$ cat config.mk
export PLATFORM = asap7
export DESIGN_NAME = mc_main_ctrl
export DESIGN_NICKNAME = d
export VERILOG_FILES = /design/src/rtl/mc_main_ctrl.sv
export SDC_FILE = /design/constraint.sdc
export NUM_CORES = 1
export LEC_CHECK = 0
export BUFFER_PORTS_ARGS = -buffer_cell BUFx2_ASAP7_75t_R
export CAP_MARGIN = 20
export CORE_ASPECT_RATIO = 1.2
export CORE_UTILIZATION = 25
export CORNER = BC
export CTS_CLUSTER_SIZE = 10
export DETAILED_ROUTE_END_ITERATION = 16
export PLACE_DENSITY = 0.58
export SLEW_MARGIN = 0
export SYNTH_ARGS = -nofsm -noshare
export SYNTH_HDL_FRONTEND = slang
export SYNTH_SLANG_ARGS = --single-unit
$ cat constraint.sdc
# times in ps, capacitances in fF
create_clock -name clk -period 210 [get_ports clk]
set_clock_uncertainty 20 [all_clocks]
set_input_delay 21 -clock clk [delete_from_list [all_inputs] [get_ports clk]]
set_output_delay 21 -clock clk [all_outputs]
set_load 1 [all_outputs]
$ cat src/rtl/mc_main_ctrl.sv
// Main control FSM for the multicycle MIPS datapath: sequences
// fetch/decode/execute/memory/writeback and drives every datapath enable.
module mc_main_ctrl (
    input  logic       clk,
    input  logic       rst,
    input  logic [5:0] opcode,
    input  logic       mem_ready,
    output logic       pc_write,
    output logic       pc_write_cond,
    output logic       i_or_d,
    output logic       mem_read,
    output logic       mem_write,
    output logic       ir_write,
    output logic       mem_to_reg,
    output logic       reg_dst,
    output logic       reg_write,
    output logic       alu_src_a,
    output logic [1:0] alu_src_b,
    output logic [1:0] pc_source,
    output logic [1:0] alu_ct_op,
    output logic [3:0] state,
    output logic       illegal_op,
    output logic       illegal_seen
);

    localparam logic [5:0] OpRtype = 6'b000000;
    localparam logic [5:0] OpLw    = 6'b100011;
    localparam logic [5:0] OpSw    = 6'b101011;
    localparam logic [5:0] OpBeq   = 6'b000100;
    localparam logic [5:0] OpJ     = 6'b000010;
    localparam logic [5:0] OpAddiu = 6'b001001;

    typedef enum logic [3:0] {
        StFetch   = 4'd0,
        StDecode  = 4'd1,
        StMemAdr  = 4'd2,
        StMemRd   = 4'd3,
        StMemWb   = 4'd4,
        StMemWr   = 4'd5,
        StRtypeEx = 4'd6,
        StRtypeWb = 4'd7,
        StBeqEx   = 4'd8,
        StJEx     = 4'd9,
        StAddiEx  = 4'd10,
        StAddiWb  = 4'd11
    } state_e;

    state_e state_q, state_d;
    logic   illegal_seen_q, illegal_seen_d;

    // State and sticky-illegal registers, synchronous active-low reset.
    always_ff @(posedge clk) begin
        if (!rst) begin
            state_q        <= StFetch;
            illegal_seen_q <= 1'b0;
        end else begin
            state_q        <= state_d;
            illegal_seen_q <= illegal_seen_d;
        end
    end

    // Next-state and output decode; everything is held at 0 while in reset.
    always_comb begin
        state_d        = StFetch;
        pc_write       = 1'b0;
        pc_write_cond  = 1'b0;
        i_or_d         = 1'b0;
        mem_read       = 1'b0;
        mem_write      = 1'b0;
        ir_write       = 1'b0;
        mem_to_reg     = 1'b0;
        reg_dst        = 1'b0;
        reg_write      = 1'b0;
        alu_src_a      = 1'b0;
        alu_src_b      = 2'b00;
        pc_source      = 2'b00;
        alu_ct_op      = 2'b00;
        illegal_op     = 1'b0;
        state          = 4'd0;
        illegal_seen   = 1'b0;
        illegal_seen_d = illegal_seen_q;
        if (rst) begin
            state        = state_q;
            illegal_seen = illegal_seen_q;
            case (state_q)
                StFetch: begin
                    mem_read  = 1'b1;
                    alu_src_b = 2'b01;
                    ir_write  = mem_ready;
                    pc_write  = mem_ready;
                    state_d   = mem_ready ? StDecode : StFetch;
                end
                StDecode: begin
                    alu_src_b = 2'b11;
                    case (opcode)
                        OpLw, OpSw: state_d = StMemAdr;
                        OpRtype:    state_d = StRtypeEx;
                        OpBeq:      state_d = StBeqEx;
                        OpJ:        state_d = StJEx;
                        OpAddiu:    state_d = StAddiEx;
                        default: begin
                            illegal_op = 1'b1;
                            state_d    = StFetch;
                        end
                    endcase
                end
                StMemAdr: begin
                    alu_src_a = 1'b1;
                    alu_src_b = 2'b10;
                    state_d   = (opcode == OpLw) ? StMemRd : StMemWr;
                end
                StMemRd: begin
                    mem_read = 1'b1;
                    i_or_d   = 1'b1;
                    state_d  = mem_ready ? StMemWb : StMemRd;
                end
                StMemWb: begin
                    reg_write  = 1'b1;
                    mem_to_reg = 1'b1;
                end
                StMemWr: begin
                    mem_write = 1'b1;
                    i_or_d    = 1'b1;
                    state_d   = mem_ready ? StFetch : StMemWr;
                end
                StRtypeEx: begin
                    alu_src_a = 1'b1;
                    alu_ct_op = 2'b10;
                    state_d   = StRtypeWb;
                end
                StRtypeWb: begin
                    reg_write = 1'b1;
                    reg_dst   = 1'b1;
                end
                StBeqEx: begin
                    alu_src_a     = 1'b1;
                    alu_ct_op     = 2'b01;
                    pc_write_cond = 1'b1;
                    pc_source     = 2'b01;
                end
                StJEx: begin
                    pc_write  = 1'b1;
                    pc_source = 2'b10;
                end
                StAddiEx: begin
                    alu_src_a = 1'b1;
                    alu_src_b = 2'b10;
                    state_d   = StAddiWb;
                end
                StAddiWb: begin
                    reg_write = 1'b1;
                end
                // Unused codes 12-15 drive nothing and recover to fetch.
                default: state_d = StFetch;
            endcase
            illegal_seen_d = illegal_seen_q | illegal_op;
        end
    end

endmodule
==> flow_summary.yaml, run 1 <==
logic_synthesis:
  syn_nets: 103
  syn_area_per_cell_um2: 0.104
  synth_area_leaders: "DFFHQNx1 (15%), AND2x2 (13%), OA21x2 (8.3%), AND3x1 (7.2%), AO21x1 (4.5%)"
  synth_top_area_share_pct: 14.9
  netlist_instances: 94
  yosys_warnings: 1
  synth_seq_cells: 5
  yosysTopAreaCell: "DFFHQNx1"
  ys_seq_area_share_pct: 14.9
  syn_area_um2: 9.78
  synth_cell_type_count: 28
outcome:
  status: "finished clean"
clock_tree:
  clockBufferDepth: 2
  htreeDepth: 1
  cts.sinks: 5
  clock_tree.root_cell: "BUFx2"
  clkTransAtPathRegs_ps: 9
  cts_tree: "done"
  clk_latency_ps: 26
  numCtsBuffers: 3
  holdBufCountCts: 0
die:
  die-height_um: 8.85
  start_util_pct: 25.6
  rows: 25
  die_w_um: 7.71
  coreArea_um2: 38.3
  ios: 31
  die_area_um2: 68.2
grt:
  grt_overflow_total: 0
  grt_pass1_wl_um: 421
  grt_usage_pct: 4.71
  grt_pass1_vias: 969
  grt_max_degree: 16
timing:
  hold_violations: 0
  rsz0062_at_grt: "true"
  drv_slew: 0
  slew_headroom_pct: 87.7
  finalSetupViolCount: 0
  hold-worst-slack_ps: 2.72
  setup_tns_ps: 0
  fmax_ghz: 4.82
  finalCritPeriodShare_pct: 98.9
  period_minus_slack_ps: 208
  worst_pin_slew_ps: 39.4
layout:
  diodes: 0
  layout.cells.non_filler: 180
  drive_above_1_share_pct: 61.5
  fin_util_pct: 36.8
  area_growth_pct: 44.0
  nNetsFinal: 140
  mostFrequentLayoutCells: "BUFx2 (34), AND2x2 (14), INVx1 (8), OA21x2 (8), AND3x1 (8)"
  final_common_cell: "BUFx2"
worst_setup_path:
  crit_path_start: "state_q[0]"
  path_delay_family: "simple AND/OR/NAND/NOR gates"
  worstSetupPathType: "reg2out"
  crit_chain: "INVx2 -> AND2x4 -> AND4x1 -> OR2x2 -> BUFx2"
  endpoint_kind: "primary output"
  critPathMaxStageDelay_ps: 49
  crit_path_max_fanout: 4
  arrival_ps: 167
  start_kind: "register"
  cp_data_required_time_ps: 169
  r2r-start: "state_q[0]"
  slowest_stage: "DFFHQNx1"
  critPathBufInv: 2
drt:
  routed_wl_um: 249
  vias: 952
  post_drt_wl_per_cell_um: 1.38
  drc: 0
  ant_nets: 0
  drt-pass1-iter-count: 2
  drt_iter0_markers: 41
  vias_per_cell: 5.29
run:
  drv_cap: 0
worst_hold_path:
  min_from: "rst"
  hp-class: "in2reg"
placed_design:
  place_congestion: 0.485
  io_buffer_count: 30
  hpwl_um: 212
  dp_cells: 172
pwr:
  leakage_nw: 10.3
  peakVddDrop_mv: 3.11
  total_power_w: 0.000121
  powerDensity_nw_per_um2: 8610
-- registers in the layout, indices dropped and copies added, names as in the netlist --
signal / flops
illegal_seen_q: 1
state_q: 4
-- cell usage after synthesis, drive strengths merged --
library cell / n
OR2: 2
NOR2: 5
OR4: 4
OA211: 1
AND2: 15
OAI21: 1
BUF: 7
DFFHQN: 5
AO21: 5
NAND2: 2
AND5: 3
OA21: 8
AOI21: 2
INV: 11
XNOR2: 1
AO32: 2
AND4: 6
OR3: 1
AND3: 9
XOR2: 3
AO221: 1
-- layer usage --
metal	wire length, um	share of wire [%]	GRT usage (%)
M7	0	0	0
M4	25	10	1.60
M5	12	4.8	2.33
M3	133	53	10.1
M2	78	31	8.68
M6	0	0	0
-- cell families (layout without fill, tap and decap cells) --
logic type,after synthesis,count (layout),share of synthesized area (%)
XOR/XNOR,4,4,6.86
flip-flops,5,5,14.9
buffers and inverters,18,54,11.3
AND/OR/NAND/NOR,47,47,45.5
AO/OA/AOI/OAI,20,20,21.5
-- through the flow --
step	worst slack, ps	area [um^2]
after global placement	20.7	13.3
after CTS	1.85	13.8
final	2.35	14.1
after global routing	-2.43	14.1
after detailed placement	21.1	13.3
after floorplan	34.3	9.78
-- where the power goes --
part | total (W) | internal (W) | switching (W) | leakage (nW)
Clock | 0.0000407 | 0.0000250 | 0.0000157 | 0.174
Combinational | 0.0000412 | 0.0000215 | 0.0000197 | 9.15
Sequential | 0.0000394 | 0.0000379 | 0.00000144 | 0.954
Total | 0.000121 | 0.0000844 | 0.0000368 | 10.3
-- repair_timing --
action,4_1_cts,5_1_grt
hold endpoints to repair,0,0
endpoints found under the setup margin,7,2
resized for setup,3,2
setup buffers,2,2
-- final timing paths --
| kind | to | slack [ps] | depth (start not counted) |
|---|---|---|---|
| hold / removal | state_q[3] | 3 | 2 |
| setup / recovery | pc_write | 2 | 5 |
| setup reg to reg | state_q[0] | 19 | 6 |
| hold reg to reg | illegal_seen_q | 39 | 3 |
-- final cells by class --
type	count	area [um^2]
Inverter	11	0.525
Tap cell	50	1.46
Fill cell	208	24.2
Timing Repair Buffer	39	3.09
Clock buffer	4	0.292
Multi-Input combinational cell	71	7.22
Sequential cell	5	1.50
Power figures use the tool's default switching activity.
==> inputs of run 2 (changes only) <==
--- a/config.mk
+++ b/config.mk
@@ -8,11 +8,12 @@
 export BUFFER_PORTS_ARGS = -buffer_cell BUFx2_ASAP7_75t_R
 export CAP_MARGIN = 20
 export CORE_ASPECT_RATIO = 1.2
-export CORE_UTILIZATION = 25
+export CORE_UTILIZATION = 49
 export CORNER = BC
 export CTS_CLUSTER_SIZE = 10
 export DETAILED_ROUTE_END_ITERATION = 16
-export PLACE_DENSITY = 0.58
+export PLACE_DENSITY = 0.91
+export REMOVE_ABC_BUFFERS = 1
 export SLEW_MARGIN = 0
 export SYNTH_ARGS = -nofsm -noshare
 export SYNTH_HDL_FRONTEND = slang
==> run 2 against run 1 <==
  * Hold slack worse by 0.41 ps
  * Sequential power up 1%
  * Die area shrank 39%
  * Combinational power barely moved
  * Critical path depth stayed put
  * Routed wire length is 0.80% higher
  * First-iteration DRC count fell by 61%
  * Largest power group unchanged
  * Highest routed layer unchanged
==> flow_summary.yaml, run 2 (synthesis results as in run 1) <==
worst_setup_path:
  rrSetupSlack_ps: 30
  crit_path_max_fanout: 7
  crit_path_start: "state_q[0]"
  worstSetupPathType: "reg2out"
  start_kind: "register"
  cp_data_required_time_ps: 169
  crit_path_end: "mem_read"
  rr_worst_depth: 6
  regToRegEndpoint: "state_q[0]"
  arrival_ps: 165
  endpoint_kind: "primary output"
  r2r-start: "state_q[0]"
worst_hold_path:
  min_from: "rst"
  hp-class: "in2reg"
grt:
  grt_pass1_wl_um: 420
  grt_pass1_vias: 998
  grt_usage_pct: 7.51
  grt_max_degree: 16
  grt_overflow_total: 0
timing:
  slew_headroom_pct: 88.2
  finalSetupViolCount: 0
  drv_slew: 0
  worst_pin_slew_ps: 37.9
  setup_tns_ps: 0
  rsz0062_at_grt: "false"
  period_minus_slack_ps: 206
  finalCritPeriodShare_pct: 98.1
  hold_violations: 0
  timing.final.ws_setup_ps: 4.08
  fmax_ghz: 4.86
drt:
  routed_wl_um: 251
  drt-pass1-iter-count: 2
  vias: 1021
  wl_m2_um: 75
  wl_m3_um: 138
  post_drt_wl_per_cell_um: 1.52
  ant_nets: 0
  drc: 0
  vias_per_cell: 6.19
  wl_m4_um: 30
  drt_iter0_markers: 16
pwr:
  seqPwrFrac_pct: 32.8
  peakVddDrop_mv: 2.23
  p_int_w: 0.0000846
  leakage_nw: 10.2
  power.switching_w: 0.0000370
  switching_share_pct: 30.4
  powerDensity_nw_per_um2: 8930
  p_comb_share_pct: 34.0
  pwr-share-clk_pct: 33.3
die:
  die_w_um: 6.08
  die_area_um2: 41.9
  rows: 17
  die-height_um: 6.89
  ios: 31
  coreArea_um2: 18.6
  start_util_pct: 52.6
layout:
  area_growth_pct: 39.2
  fillers: 104
  nNetsFinal: 141
  top_regs: "state_q (4), illegal_seen_q (1)"
  top_register: "state_q"
  largest_reg_flops: 4
  mostFrequentLayoutCells: "BUFx2 (34), AND2x2 (14), BUFx3 (10)"
  diodes: 0
  drive_above_1_share_pct: 63.4
  layout.cells.non_filler: 165
  fin_area_um2: 13.6
  final_common_cell: "BUFx2"
clock_tree:
  cts.sinks: 5
  clock_tree.root_cell: "BUFx2"
  cts_tree: "done"
  clkTransAtPathRegs_ps: 9
  htreeDepth: 1
  clockBufferDepth: 2
  numCtsBuffers: 3
  clk_latency_ps: 26
placed_design:
  io_buffer_count: 30
  place_ws_ps: 21.9
  hpwl_um: 205
  place_congestion: 0.530
  dp_cells: 158
  place_area_um2: 13.0
outcome:
  status: "finished clean"
run:
  drv_cap: 0
run 2: how the worst min path moves through the flow:
stage / end / slack (ps) / depth (start not counted)
finish: state_q[3] / 2 / 2
CTS: state_q[3] / 2 / 2
global route: state_q[3] / 2 / 2
detailed placement: state_q[3] / 29 / 2
floorplan: state_q[3] / 1 / 1
global placement: state_q[3] / 28 / 2
run 2: through the flow:
step                      total power [W]  util, %  hold slack (ps)
final                            0.000122     73.3             2.31
after global routing             0.000125     73.3             2.36
after CTS                        0.000120     72.2             2.26
after detailed placement        0.0000800     69.8             28.8
after global placement          0.0000792     69.8             28.3
after floorplan                 0.0000641        -             1.01
run 2: metal layers:
metal | share of wire, % | up-vias | GRT usage, %
M1 | - | 399 | -
M2 | 30 | 531 | 14.5
M3 | 55 | 79 | 16.6
M4 | 12 | 12 | 2.63
M5 | 2.4 | 0 | 2.38
M6 | 0 | 0 | 0
M7 | 0 | - | 0
run 2: layout make-up:
| class | count | area, um^2 | share of cell area (%) |
|---|---|---|---|
| multi-input cells | 71 | 7.22 | 53.0 |
| repair buffers | 40 | 3.06 | 22.5 |
| flip-flops and latches | 5 | 1.52 | 11.1 |
| well taps | 34 | 0.991 | 7.28 |
| inverters | 11 | 0.539 | 3.96 |
| clock buffers | 4 | 0.292 | 2.14 |
run 2: power groups by stage:
stage | clock, W | sequential [W] | combinational, W
after global placement | 0 | 0.0000406 | 0.0000387
final | 0.0000405 | 0.0000398 | 0.0000413
after CTS | 0.0000402 | 0.0000399 | 0.0000396
after detailed placement | 0 | 0.0000406 | 0.0000394
after global routing | 0.0000419 | 0.0000399 | 0.0000428
after floorplan | 0 | 0.0000415 | 0.0000226
run 2: worst max-delay path, stage by stage, from the launching register on:
cell and delay, ps:
DFFHQNx2 53, BUFx3 21, AND2x2 19, INVx1 8, AND4x1 22, BUFx2 15
run 2: timing repair:
action / CTS / global route
endpoints found under the setup margin: 7 / 2
gates cloned: 0 / 0
hold buffers: 0 / 0
setup buffers: 1 / 2
resized for setup: 5 / 1
==> inputs of run 3 (changes only) <==
--- a/config.mk
+++ b/config.mk
@@ -7,7 +7,6 @@
 export LEC_CHECK = 0
 export BUFFER_PORTS_ARGS = -buffer_cell BUFx2_ASAP7_75t_R
 export CAP_MARGIN = 20
-export CORE_ASPECT_RATIO = 1.2
 export CORE_UTILIZATION = 49
 export CORNER = BC
 export CTS_CLUSTER_SIZE = 10
==> run 3 against run 2 <==
  * Hold slack improved by 0.58 ps
  * Final area fell by 2.4%
  * Via count fell by 6.1%
  * Largest power group is now clock
==> flow_summary.yaml, run 3 (synthesis results as in run 1) <==
die:
  die_area_um2: 41.8
  coreArea_um2: 19.1
  ios: 31
  die-height_um: 6.47
  start_util_pct: 51.1
  die_w_um: 6.47
  rows: 16
timing:
  hold_violations: 0
  period_minus_slack_ps: 206
  drv_slew: 0
  rsz0062_at_grt: "true"
  fmax_ghz: 4.86
  worst_pin_slew_ps: 42.2
  finalSetupViolCount: 0
  hold-worst-slack_ps: 2.89
  finalCritPeriodShare_pct: 98.0
  slew_headroom_pct: 86.8
worst_setup_path:
  crit_path_start: "state_q[3]"
  start_kind: "register"
  r2r-start: "state_q[2]"
  crit_path_max_fanout: 11
  rrSetupSlack_ps: 25
  arrival_ps: 165
  worstSetupPathType: "reg2out"
  endpoint_kind: "primary output"
  cp_data_required_time_ps: 169
run:
  drv_cap: 0
clock_tree:
  holdBufCountCts: 0
  clock_tree.root_cell: "BUFx2"
  clk_latency_ps: 26
  clockBufferDepth: 2
  numCtsBuffers: 3
  htreeDepth: 1
  cts_tree: "done"
  cts.sinks: 5
  clkTransAtPathRegs_ps: 9
drt:
  drt_iter0_markers: 29
  drc: 0
  vias: 959
  post_drt_wl_per_cell_um: 1.44
  ant_nets: 0
  wl_m4_um: 34
  routed_wl_um: 230
  vias_per_cell: 5.99
  wl_m2_um: 77
  drt-pass1-iter-count: 2
  wl_m3_um: 109
pwr:
  peakVddDrop_mv: 1.93
  powerDensity_nw_per_um2: 8990
  leakage_nw: 9.88
outcome:
  status: "finished clean"
worst_hold_path:
  hp-class: "in2reg"
  min_from: "rst"
grt:
  grt_pass1_vias: 928
  grt_usage_pct: 6.98
  grt_pass1_wl_um: 385
  grt_max_degree: 16
  grt_overflow_total: 0
placed_design:
  io_buffer_count: 30
  place_area_um2: 12.7
  hpwl_um: 189
  place_congestion: 0.518
layout:
  largest_reg_flops: 4
  mostFrequentLayoutCells: "BUFx2 (34), AND2x2 (14), OA21x2 (8), AND3x1 (8)"
  diodes: 0
  nNetsFinal: 138
  area_growth_pct: 35.9
  fin_util_pct: 69.5
  top_register: "state_q"
  fin_area_um2: 13.3
  top_regs: "state_q (4), illegal_seen_q (1)"
  drive_above_1_share_pct: 62.5
  final_common_cell: "BUFx2"
[run 3: changes by cell type in the layout (fill, tap and decap cells not counted), sizes merged]
| cell | change |
|---|---|
| BUF | -3 |
[run 3: area by class of cell]
cell class                      count  area (um^2)
Clock buffer                        4        0.292
Multi-Input combinational cell     71         7.22
Timing Repair Buffer               37         2.80
Sequential cell                     5         1.52
Tap cell                           32        0.933
Inverter                           11        0.539
Fill cell                         120         5.83
[run 3: routing by layer]
metal / GRT usage [%] / share of wire [%] / vias to the layer above
M7: 0 / 0 / -
M6: 0 / 0 / 0
M5: 2.97 / 3.5 / 0
M4: 3.00 / 15 / 13
M3: 14.6 / 47 / 77
M2: 13.5 / 33 / 476
M1: - / - / 393
[run 3: power breakdown]
group | switching, W | internal, W | total, W
combinational | 0.0000195 | 0.0000203 | 0.0000398
sequential | 0.00000139 | 0.0000382 | 0.0000395
clock | 0.0000153 | 0.0000249 | 0.0000402
[run 3: path summary, 6_finish.rpt]
check,endpoint,cells past startpoint
min reg2reg,illegal_seen_q,3
max reg2reg,state_q[0],5
max,pc_write,4
min,state_q[3],2
[run 3: worst max-delay path, cell delays in order, from the launching register on]
cell and delay [ps]:
DFFHQNx2 56, AND4x2 32, AND3x2 22, OR2x2 14, BUFx2 13
[run 3: stage by stage]
stage / total power, W / instances / worst slack (ps) / TNS (ps)
after floorplan: 0.0000641 / 87 / 11.5 / 0
after global placement: 0.0000785 / 154 / 19.3 / 0
after detailed placement: 0.0000790 / 154 / 17.4 / 0
after CTS: 0.000120 / 159 / 1.69 / 0
after global routing: 0.000124 / 160 / -0.473 / -0.473
final: 0.000120 / 160 / 4.27 / 0
[run 3: timing repair]
action	CTS	global route
pin swaps	0	1
setup endpoints to repair	9	3
resized for setup	5	1
setup buffers	1	1
